<file path="src/rtl/reaction_measure.sv">
// Reaction-time controller: starts the random delay, lights the stimulus LED,
// then counts elapsed milliseconds until stop, reporting done, early or timeout.
module reaction_measure #(
    parameter int TICKS_PER_MS = 100000,
    parameter int MAX_MS       = 1000,
    parameter int MS_WIDTH     = 10
) (
    input  logic                clk,
    input  logic                reset,
    input  logic                start,
    input  logic                stop,
    input  logic                clear,
    input  logic                delay_complete,
    output logic                delay_start,
    output logic                stimulus,
    output logic [MS_WIDTH-1:0] reaction_ms,
    output logic                done,
    output logic                early,
    output logic                timeout
);

    localparam int TICK_W = (TICKS_PER_MS > 1) ? $clog2(TICKS_PER_MS) : 1;
    localparam logic [TICK_W-1:0]   TICK_LAST   = TICK_W'(TICKS_PER_MS - 1);
    localparam logic [MS_WIDTH-1:0] MS_MAX      = MS_WIDTH'(MAX_MS);
    localparam logic [MS_WIDTH-1:0] MS_PRE_MAX  = MS_WIDTH'(MAX_MS - 1);

    typedef enum logic [2:0] {
        IDLE,
        WAIT_DELAY,
        MEASURE,
        DONE,
        EARLY,
        TIMEOUT
    } state_t;

    state_t              state;
    state_t              state_next;
    logic [TICK_W-1:0]   tick_cnt;
    logic [TICK_W-1:0]   tick_next;
    logic [MS_WIDTH-1:0] ms_next;
    logic                delay_start_next;

    always_comb begin
        state_next       = state;
        tick_next        = tick_cnt;
        ms_next          = reaction_ms;
        delay_start_next = 1'b0;
        case (state)
            IDLE: begin
                if (start) begin
                    state_next       = WAIT_DELAY;
                    delay_start_next = 1'b1;
                    ms_next          = '0;
                end
            end
            WAIT_DELAY: begin
                // A press before the stimulus is a cheat even if the delay ends this cycle
                if (stop) begin
                    state_next = EARLY;
                end else if (delay_complete) begin
                    state_next = MEASURE;
                    tick_next  = '0;
                    ms_next    = '0;
                end
            end
            MEASURE: begin
                // Stop freezes the count, discarding any increment due this cycle
                if (stop) begin
                    state_next = DONE;
                end else if (tick_cnt == TICK_LAST) begin
                    tick_next = '0;
                    if (reaction_ms == MS_PRE_MAX) begin
                        ms_next    = MS_MAX;
                        state_next = TIMEOUT;
                    end else begin
                        ms_next = reaction_ms + 1'b1;
                    end
                end else begin
                    tick_next = tick_cnt + 1'b1;
                end
            end
            DONE, EARLY, TIMEOUT: begin
                if (clear) begin
                    state_next = IDLE;
                end
            end
            default: begin
                state_next = IDLE;
            end
        endcase
    end

    // Flags are registered from the next state so each one tracks its state exactly
    always_ff @(posedge clk) begin
        if (!reset) begin
            state       <= IDLE;
            tick_cnt    <= '0;
            reaction_ms <= '0;
            delay_start <= 1'b0;
            stimulus    <= 1'b0;
            done        <= 1'b0;
            early       <= 1'b0;
            timeout     <= 1'b0;
        end else begin
            state       <= state_next;
            tick_cnt    <= tick_next;
            reaction_ms <= ms_next;
            delay_start <= delay_start_next;
            stimulus    <= (state_next == MEASURE);
            done        <= (state_next == DONE);
            early       <= (state_next == EARLY);
            timeout     <= (state_next == TIMEOUT);
        end
    end

endmodule

</file>
<file path="config.mk">
export PLATFORM = ihp-sg13g2
export DESIGN_NAME = reaction_measure
export DESIGN_NICKNAME = d
export VERILOG_FILES = /design/src/rtl/reaction_measure.sv
export SDC_FILE = /design/constraint.sdc
export NUM_CORES = 1
export LEC_CHECK = 0
export ABC_AREA = 1
export BUFFER_PORTS_ARGS = -buffer_cell sg13g2_buf_2
export CORE_MARGIN = 24
export CORE_UTILIZATION = 52
export DETAILED_ROUTE_END_ITERATION = 16
export MAX_ROUTING_LAYER = Metal4
export PLACE_DENSITY = 0.79
export SYNTH_ARGS = -nofsm -noshare
export SYNTH_HDL_FRONTEND = slang
export SYNTH_SLANG_ARGS = --single-unit
</file>
<file path="constraint.sdc">
create_clock -name clk -period 1.4 [get_ports clk]
set_input_delay 0.28 -clock clk [delete_from_list [all_inputs] [get_ports clk]]
set_output_delay 0.28 -clock clk [all_outputs]
set_load 0.02 [all_outputs]
</file>
==> results of run 1 <==
==> cell usage after synthesis <==
library cell,number,area share
a21oi_1,18,0.045
nand4_1,5,0.015
nor2b_1,9,0.023
nand2_1,53,0.11
nand3_1,15,0.038
dfrbpq_1,35,0.48
nor4_1,1,0.0030
nor2b_2,1,0.0035
nand2_2,4,0.012
nor2_2,4,0.012
inv_1,36,0.054
inv_2,5,0.010
tiehi,1,0.0020
and2_1,2,0.0050
o21ai_1,4,0.010
nor3_2,2,0.0091
nand2b_1,2,0.0050
nor3_1,26,0.066
nor2_1,50,0.10
buf_1,1,0.0020
==> tightest hold or removal path, stage by stage <==
cell and delay (ps):
buf_2 90, o21ai_1 50, nor2_1 30
==> per-stage QoR <==
stage / power [mW] / instances
after CTS: 1.97 / 348
after global routing: 2.03 / 349
after floorplan: 1.46 / 308
after global placement: 1.49 / 334
final: 1.95 / 349
after detailed placement: 1.49 / 334
==> power breakdown <==
part / switching (mW) / internal [mW]
Combinational: 0.0850 / 0.0301
Sequential: 0.00334 / 1.36
Clock: 0.227 / 0.246
Total: 0.315 / 1.64
==> timing repair <==
| action | CTS | global route |
|---|---|---|
| resized for setup | 0 | 3 |
| setup buffers | 0 | 1 |
| endpoints found under the setup margin | 0 | 4 |
==> routing by layer <==
layer,vias to the layer above,wire [um],GRT usage
Metal3,52,2700,0.0791
Metal1,1007,-,-
Metal4,0,258,0
Metal5,-,0,-
Metal2,831,3280,0.138
==> worst min-delay path by stage <==
stage | from | endpoint | cells past startpoint
finish | reset | reaction_ms[0] | 3
global route | reset | reaction_ms[0] | 3
CTS | reset | reaction_ms[0] | 3
detailed placement | reaction_ms[1] | reaction_ms[1] | 2
global placement | reaction_ms[1] | reaction_ms[1] | 2
floorplan | tick_cnt[0] | tick_cnt[0] | 2
==> sequential cells by signal (all words and copies together), names as in the netlist <==
register     count
reaction_ms     10
stimulus         1
delay_start      1
state            3
tick_cnt        17
early            1
timeout          1
done             1
==> logic make-up (layout without fill, tap and decap cells) <==
logic type      Yosys count  in the layout  synth area share
flops                    35             35             0.477
buf+inv                  42             83            0.0666
simple gates            174            174             0.399
other cells               1             35           0.00202
compound gates           22             22            0.0555
==> final cells by class <==
type / count / area (um^2) / share of cell area
multi-input cells: 196 / 1650 / 0.388
tie cells: 35 / 254 / 0.0599
clock inverters: 5 / 27.2 / 0.00641
clock buffers: 9 / 131 / 0.0308
flip-flops and latches: 35 / 1710 / 0.404
repair buffers: 28 / 240 / 0.0564
inverters: 41 / 232 / 0.0547
==> metrics.csv, run 1 <==
stage,metric,value,unit
placement,portBuffers,20,
synth,yosysUniqueCellTypes,20,
critical_path,crit_top_cell,nor2_1,
critical_path,reg2reg_to,tick_cnt[8],
timing,tns,0,ps
drt,viasPerCell,5.42,
timing,fmax,778,MHz
cells_and_area,num_antenna_cells,0,
power,p_leak,158,nW
global_routing,antenna_found_initial,0,
synth,ys_seq_area_frac,0.477,
placement,hpwl,4950,um
timing,rsz0062_at_grt,false,
die,rows,21,
die,die_h,131,um
clock_network,numCtsBuffers,9,
cells_and_area,layout-drive-gt1-share,0.138,
placement,pre_cts_ws,110,ps
clock_network,worstSkewPairLatency,230,ps
critical_path,rr_startpoint,state[2],
critical_path,start_kind,flop,
critical_path,cp-startpoint,state[2],
clock_network,cts_root_buffer,buf_4,
critical_path,worstPathRequired,1500,ps
placement,place_area,4070,um^2
critical_path,worstRegToRegCells,11,
clock_network,tritoncts,built,
die,tap_cells,0,
synth,ys_ff_latch,35,
clock_network,htree_levels,3,
global_routing,grt_max_degree,9,
critical_path,cpPeakStageDelay,190,ps
clock_network,clk_path_buf_depth,2,
critical_path,endpoint,tick_cnt[8],
run_status,status,completed,
global_routing,grt_pass1_vias,1850,
cells_and_area,syn2layout_area_growth,18.0,%
run,drv_cap,0,
critical_path,cp_slowest_cell,dfrbpq_1,
timing,drv_fanout,0,
drt,wl_per_cell,17.9,um
cells_and_area,fill_cells,354,
power,p_per_area,460,nW/um^2
timing,period_share,0.918,
cells_and_area,nNetsFinal,352,
cells_and_area,final_core_util,0.644,
cells_and_area,final_common_cell,nand2_1,
synth,syn_avg_cell_area,13.1,um^2
drt,drt_first_pass_iters,4,
timing,relSlewSlack,0.878,
cells_and_area,final_cell_mix,"nand2_1, nor2_1, inv_1",
global_routing,grt_overflow,0,
clock_network,cts_sinks,35,
drt,vias,1890,
cells_and_area,final_area,4240,um^2
clock_network,ctsHoldBuffers,0,
synth,syn_area,3600,um^2
drt,detail-route-antenna-nets,0,
critical_path,critPathKind,reg -> reg,
timing,finalSetupViolCount,0,
global_routing,grt_use_total,0.0730,
synth,yosys_warnings,1,
die,die_w,131,um
critical_path,end_kind,flop,
timing,worstMarginPinSlew,305,ps
synth,syn_inst,274,
critical_path,cp.arrival,1380,ps
timing,hold-worst-slack,251,ps
die,start_util,0.546,
timing,finClkSkew,7.50,ps
critical_path,path_depth,11,
die,io_pins,21,
critical_path,cp_max_fo,8,
critical_path,path_buf_inv,2,
power,max-vdd-ir-drop,4310,uV
placement,routabilityCongestion,0.581,
clock_network,path_clk_slew,40,ps
timing,period_minus_slack,1280,ps
global_routing,grt_pass1_wl,10200,um
drt,drt_iter0_drc,150,
critical_path,path_cells,inv_2 > nand2_1 > nor2_1 > nor2_1 > nor2_2 > nand2_2 > nor2_2 > inv_2 > nor2_1 > nor2_1 > nor3_2,
drt,finalWirelength,6240,um
critical_path,critPathTopFamily,simple AND/OR/NAND/NOR gates,
drt,drcViolationCount,0,
timing,setup_slack,115,ps
die,die_area,17200,um^2
critical_path,reg2reg_slack,120,ps
die,core-area,6590,um^2
timing,slew_violations,0,
timing,hold_viol,0,
min_path,hold_class,in -> reg,
(Power assumes the default switching activity.)
==> run 2, diff against run 1 <==
--- a/config.mk
+++ b/config.mk
@@ -5,7 +5,6 @@
 export SDC_FILE = /design/constraint.sdc
 export NUM_CORES = 1
 export LEC_CHECK = 0
-export ABC_AREA = 1
 export BUFFER_PORTS_ARGS = -buffer_cell sg13g2_buf_2
 export CORE_MARGIN = 24
 export CORE_UTILIZATION = 52
==> metrics.csv, run 2 <==
stage,metric,value,unit,change
run_status,status,completed,,
drt,drt_first_pass_iters,4,,unchanged
die,start_util,0.543,,-0.00289
critical_path,end_kind,flop,,
power,max-vdd-ir-drop,6180,uV,+43%
synth,synthFlopType,dfrbpq_1,,
timing,hold_viol,0,,unchanged
clock_network,cts_setup_buffers,0,,unchanged
timing,slew_violations,0,,unchanged
clock_network,cts_sinks,35,,unchanged
placement,routabilityCongestion,0.597,,+2.9%
synth,synth_top_cell_by_area,dfrbpq_1,,
drt,vias,2009,,+6.3%
clock_network,clk_path_buf_depth,2,,unchanged
synth,ys_seq_area_frac,0.442,,-0.0346
synth,syn_inst,255,,-6.9%
timing,period_minus_slack,1300,ps,+16.7 ps
placement,dp.cells,319,,-4.5%
clock_network,worstSkewPairLatency,230,ps,about the same
clock_network,cts_repair_resize_count,0,,unchanged
power,p_int,1.71,mW,+4.3%
synth,syn_area,3880,um^2,+7.8%
synth,ys_top_cells_by_count,"dfrbpq_1, nor2_1, nand4_1",,
power,p_seq_frac,0.657,,-0.042
timing,finClkSkew,6.77,ps,-0.729 ps
die,core-area,7150,um^2,+8.4%
global_routing,antenna_found_initial,0,,unchanged
drt,detail-route-antenna-nets,0,,unchanged
global_routing,grt_overflow,0,,unchanged
clock_network,htree_levels,3,,unchanged
critical_path,cp_max_fo,6,,-2
timing,relSlewSlack,0.886,,+0.00723
synth,synth_top_cell_area_share,0.442,,-0.0346
die,rows,22,,+4.8%
drt,finalWirelength,7000,um,+12%
cells_and_area,fin_cells,333,,-4.6%
clock_network,tritoncts,built,,
cells_and_area,syn2layout_area_growth,15.6,%,
placement,portBuffers,20,,unchanged
cells_and_area,reg_top3,"tick_cnt (17), reaction_ms (10), state (3)",,
cells_and_area,layout-drive-gt1-share,0.111,,-0.0264
drt,viasPerCell,6.03,,+11%
timing,drv_fanout,0,,unchanged
drt,drcViolationCount,0,,unchanged
synth,yosysUniqueCellTypes,32,,+60%
critical_path,worstPathRequired,1490,ps,about the same
die,tap_cells,0,,unchanged
timing,tns,0,ps,unchanged
synth,synth.area.top_cells,"dfrbpq_1, nand4_1, nor2_1",,
cells_and_area,fill_cells,404,,+14%
power,pwr-share-clk,0.234,,-0.008
clock_network,numCtsBuffers,9,,unchanged
power,p_comb_frac,0.109,,+0.050
die,die_w,134,um,+2.4%
global_routing,grt_use_total,0.0776,,+0.00464
critical_path,cp.arrival,1390,ps,about the same
timing,fmax,768,MHz,-1.3%
timing,finalSetupViolCount,0,,unchanged
drt,drt_iter0_drc,100,,-33%
synth,syn_avg_cell_area,15.2,um^2,+16%
die,io_pins,21,,unchanged
power,swShare,0.198,,+0.0370
synth,ys_ff_latch,35,,unchanged
power,p_leak,178,nW,+13%
synth,yosys_warnings,1,,unchanged
timing,worstMarginPinSlew,287,ps,-18.1 ps
power,p_per_area,475,nW/um^2,+3.3%
run,drv_cap,0,,unchanged
min_path,hold_class,in -> reg,,
clock_network,path_clk_slew,50,ps,about the same
global_routing,grt_max_degree,9,,unchanged
clock_network,cts_root_buffer,buf_4,,
die,die_h,134,um,+2.4%
cells_and_area,num_antenna_cells,0,,unchanged
cells_and_area,largest_register_ffs,17,,unchanged
critical_path,critPathKind,reg -> reg,,
drt,wl_per_cell,21.0,um,+18%
cells_and_area,final_cell_mix,"dfrbpq_1, tiehi, nor2_1",,
placement,hpwl,5470,um,+10%
clock_network,ctsHoldBuffers,0,,unchanged
die,die_area,18000,um^2,+4.9%
cells_and_area,regMostFlops,tick_cnt,,
critical_path,start_kind,flop,,
timing,period_share,0.930,,+0.0119
global_routing,grt_pass1_vias,1916,,+3.6%
cells_and_area,nNetsFinal,336,,-4.5%
global_routing,grt_pass1_wl,11400,um,+11%
power,power_switching,423,uW,+34%
synth,yosysMostFrequentCell,dfrbpq_1,,
[run 2: changes by cell type after synthesis, sizes merged, moves of 8 or more]
cell   delta
nand2    -44
inv      -27
nor2     -24
nand4    +17
nor3     -16
buf      +11
o21ai    +11
and2      +9
xor2      +9
and4      +8
[run 2: path summary, 6_finish.rpt]
path	startpoint	to	slack (ps)	cells past startpoint
min reg2reg	tick_cnt[9]	tick_cnt[9]	340	2
min	start	delay_start	270	3
max reg2reg	tick_cnt[2]	reaction_ms[4]	100	6
max	tick_cnt[2]	reaction_ms[4]	100	6
[run 2: cells by family after synthesis]
kind of cell	count (synthesis)	share of synthesized area
flip-flops	35	0.442
multiplexers	1	0.00468
other	1	0.00187
AO/OA/AOI/OAI	43	0.112
buffers and inverters	26	0.0594
XOR/XNOR	9	0.0337
AND/OR/NAND/NOR	140	0.346
[run 2: worst max-delay path, cell delays in order, from the launching register on]
cell and delay [ps]:
dfrbpq_1 220, and4_2 230, and4_2 230, buf_2 120, and3_1 160, nand4_1 130
o21ai_1 70
[run 2: power by group through the flow]
stage,clock (mW),combinational [mW],sequential [mW]
after floorplan,0,0.162,1.42
after global placement,0,0.222,1.42
after detailed placement,0,0.228,1.42
after CTS,0.513,0.229,1.40
after global routing,0.555,0.260,1.40
final,0.500,0.232,1.40
[run 2: metrics by stage]
step                total power [mW]  cell area (um^2)  utilization  setup WS (ps)  hold WS [ps]
global route                    2.22              4480        0.627          -5.65           257
finish                          2.13              4480        0.627           98.4           269
global placement                1.64              4310        0.603            111           316
floorplan                       1.58              4120            -            195           290
detailed placement              1.64              4310        0.603           91.4           328
CTS                             2.14              4470        0.625           69.0           259
[run 2: layout make-up]
type / count / area (um^2) / area share
tie cells: 35 / 254 / 0.0567
flip-flops and latches: 35 / 1710 / 0.382
clock inverters: 5 / 27.2 / 0.00607
clock buffers: 9 / 131 / 0.0291
multi-input cells: 193 / 1940 / 0.432
inverters: 14 / 76.2 / 0.0170
repair buffers: 42 / 343 / 0.0765
[run 2: routing by layer]
layer / GRT usage / vias up / routed length [um] / part of all wire
Metal3: 0.0865 / 35 / 3140 / 0.45
Metal1: - / 1056 / - / -
Metal4: 0 / 0 / 213 / 0.030
Metal2: 0.144 / 918 / 3650 / 0.52
Metal5: - / - / 0 / 0
==> run 3, diff against run 2 <==
--- a/config.mk
+++ b/config.mk
@@ -5,12 +5,12 @@
 export SDC_FILE = /design/constraint.sdc
 export NUM_CORES = 1
 export LEC_CHECK = 0
-export BUFFER_PORTS_ARGS = -buffer_cell sg13g2_buf_2
 export CORE_MARGIN = 24
 export CORE_UTILIZATION = 52
 export DETAILED_ROUTE_END_ITERATION = 16
+export DONT_BUFFER_PORTS = 1
 export MAX_ROUTING_LAYER = Metal4
-export PLACE_DENSITY = 0.79
+export PLACE_DENSITY = 0.75
 export SYNTH_ARGS = -nofsm -noshare
 export SYNTH_HDL_FRONTEND = slang
 export SYNTH_SLANG_ARGS = --single-unit
==> metrics.csv, run 3 (synthesized netlist as in run 2, its figures left out) <==
stage,metric,value,unit,change
clock_network,ctsHoldBuffers,0,,unchanged
drt,drt_iter0_drc,107,,+7.0%
min_path,hold_class,in -> reg,,
critical_path,cp_slowest_cell,and4_1,,
critical_path,path_buf_inv,1,,unchanged
die,io_pins,21,,unchanged
drt,drt_first_pass_iters,4,,unchanged
timing,finalSetupViolCount,0,,unchanged
cells_and_area,regMostFlops,tick_cnt,,
global_routing,grt_max_degree,13,,+4
drt,vias,1921,,-4.4%
die,core-area,7150,um^2,unchanged
drt,finalWirelength,6920,um,-1.1%
critical_path,end_kind,flop,,
timing,relSlewSlack,0.868,,-0.0172
timing,hold-worst-slack,176,ps,-92.6 ps
timing,period_minus_slack,1320,ps,+18.3 ps
cells_and_area,num_antenna_cells,0,,unchanged
die,rows,22,,unchanged
clock_network,htree_levels,3,,unchanged
clock_network,worstSkewPairLatency,220,ps,about the same
cells_and_area,final_area,4350,um^2,-2.9%
clock_network,clk_path_buf_depth,2,,unchanged
clock_network,numCtsBuffers,9,,unchanged
run_status,status,completed,,
global_routing,antenna_found_initial,0,,unchanged
cells_and_area,final_cell_mix,"dfrbpq_1, tiehi, buf_1",,
critical_path,worstPathRequired,1490,ps,about the same
timing,rsz0062_at_grt,false,,
cells_and_area,reg_top3,"tick_cnt (17), reaction_ms (10), state (3)",,
power,p_leak,188,nW,+5.3%
global_routing,grt_pass1_vias,1847,,-3.6%
die,die_area,18000,um^2,unchanged
timing,worstMarginPinSlew,330,ps,+43.2 ps
placement,hpwl,5550,um,+1.5%
run,drv_cap,0,,unchanged
global_routing,grt_use_total,0.0770,,-0.000628
placement,routabilityCongestion,0.612,,+2.5%
critical_path,critPathTopFamily,simple AND/OR/NAND/NOR gates,,
drt,viasPerCell,6.00,,-0.50%
die,start_util,0.543,,unchanged
power,max-vdd-ir-drop,5080,uV,-18%
placement,portBuffers,0,,-100%
die,tap_cells,0,,unchanged
timing,hold_viol,0,,unchanged
clock_network,cts_setup_buffers,0,,unchanged
cells_and_area,syn2layout_area_growth,12.3,%,
critical_path,cp_max_fo,7,,+1
critical_path,cpPeakStageDelay,250,ps,+20 ps
clock_network,cts_sinks,35,,unchanged
cells_and_area,nNetsFinal,323,,-3.9%
cells_and_area,largest_register_ffs,17,,unchanged
clock_network,cts_root_buffer,buf_4,,
critical_path,path_cells,and4_2 > and4_1 > buf_1 > nand4_1 > or4_1 > o21ai_1,,
critical_path,cp.arrival,1410,ps,+20 ps
power,p_per_area,481,nW/um^2,+1.2%
cells_and_area,layout-drive-gt1-share,0.0500,,-0.0611
clock_network,path_clk_slew,40,ps,about the same
timing,tns,0,ps,unchanged
timing,drv_fanout,0,,unchanged
drt,drcViolationCount,0,,unchanged
timing,fmax,758,MHz,-1.4%
clock_network,tritoncts,built,,
timing,period_share,0.943,,+0.0131
die,die_w,134,um,unchanged
placement,place_area,4180,um^2,-3.0%
critical_path,critPathKind,reg -> reg,,
drt,wl_per_cell,21.6,um,+2.9%
clock_network,cts_repair_resize_count,0,,unchanged
timing,finClkSkew,5.53,ps,-1.25 ps
drt,detail-route-antenna-nets,0,,unchanged
timing,slew_violations,0,,unchanged
global_routing,grt_overflow,0,,unchanged
critical_path,start_kind,flop,,
global_routing,grt_pass1_wl,11100,um,-2.3%
die,die_h,134,um,unchanged
[run 3: worst paths after layout]
check | start | to | slack, ps | depth (start not counted)
setup / recovery | tick_cnt[1] | reaction_ms[5] | 80 | 6
hold / removal | reset | tick_cnt[9] | 180 | 2
setup reg to reg | tick_cnt[1] | reaction_ms[5] | 80 | 6
hold reg to reg | tick_cnt[9] | tick_cnt[9] | 340 | 2
[run 3: layout make-up]
| type | count | area (um^2) |
|---|---|---|
| Timing Repair Buffer | 29 | 210 |
| Fill cell | 390 | 2790 |
| Tie cell | 35 | 254 |
| Clock inverter | 5 | 27.2 |
| Inverter | 14 | 76.2 |
| Clock buffer | 9 | 131 |
| Multi-Input combinational cell | 193 | 1940 |
| Sequential cell | 35 | 1710 |
[run 3: through the flow]
stage | setup slack [ps] | instances | power [mW] | utilization
6_report | 80.1 | 320 | 2.09 | 0.609
5_1_grt | 8.03 | 320 | 2.18 | 0.609
4_1_cts | 68.7 | 320 | 2.10 | 0.607
3_5_place_dp | 92.8 | 306 | 1.62 | 0.585
3_3_place_gp | 116 | 306 | 1.62 | 0.585
2_1_floorplan | 195 | 289 | 1.58 | -
[run 3: power breakdown]
group / total (mW) / switching (mW) / internal, mW
clock: 0.479 / 0.233 / 0.246
combinational: 0.209 / 0.140 / 0.0684
sequential: 1.41 / 0.0195 / 1.39
total: 2.09 / 0.393 / 1.70
[run 3: routing by layer]
| metal | vias to the layer above | wire, um | track usage |
|---|---|---|---|
| Metal3 | 48 | 3160 | 0.0910 |
| Metal1 | 1028 | - | - |
| Metal2 | 845 | 3440 | 0.135 |
| Metal5 | - | 0 | - |
| Metal4 | 0 | 316 | 0.00104 |
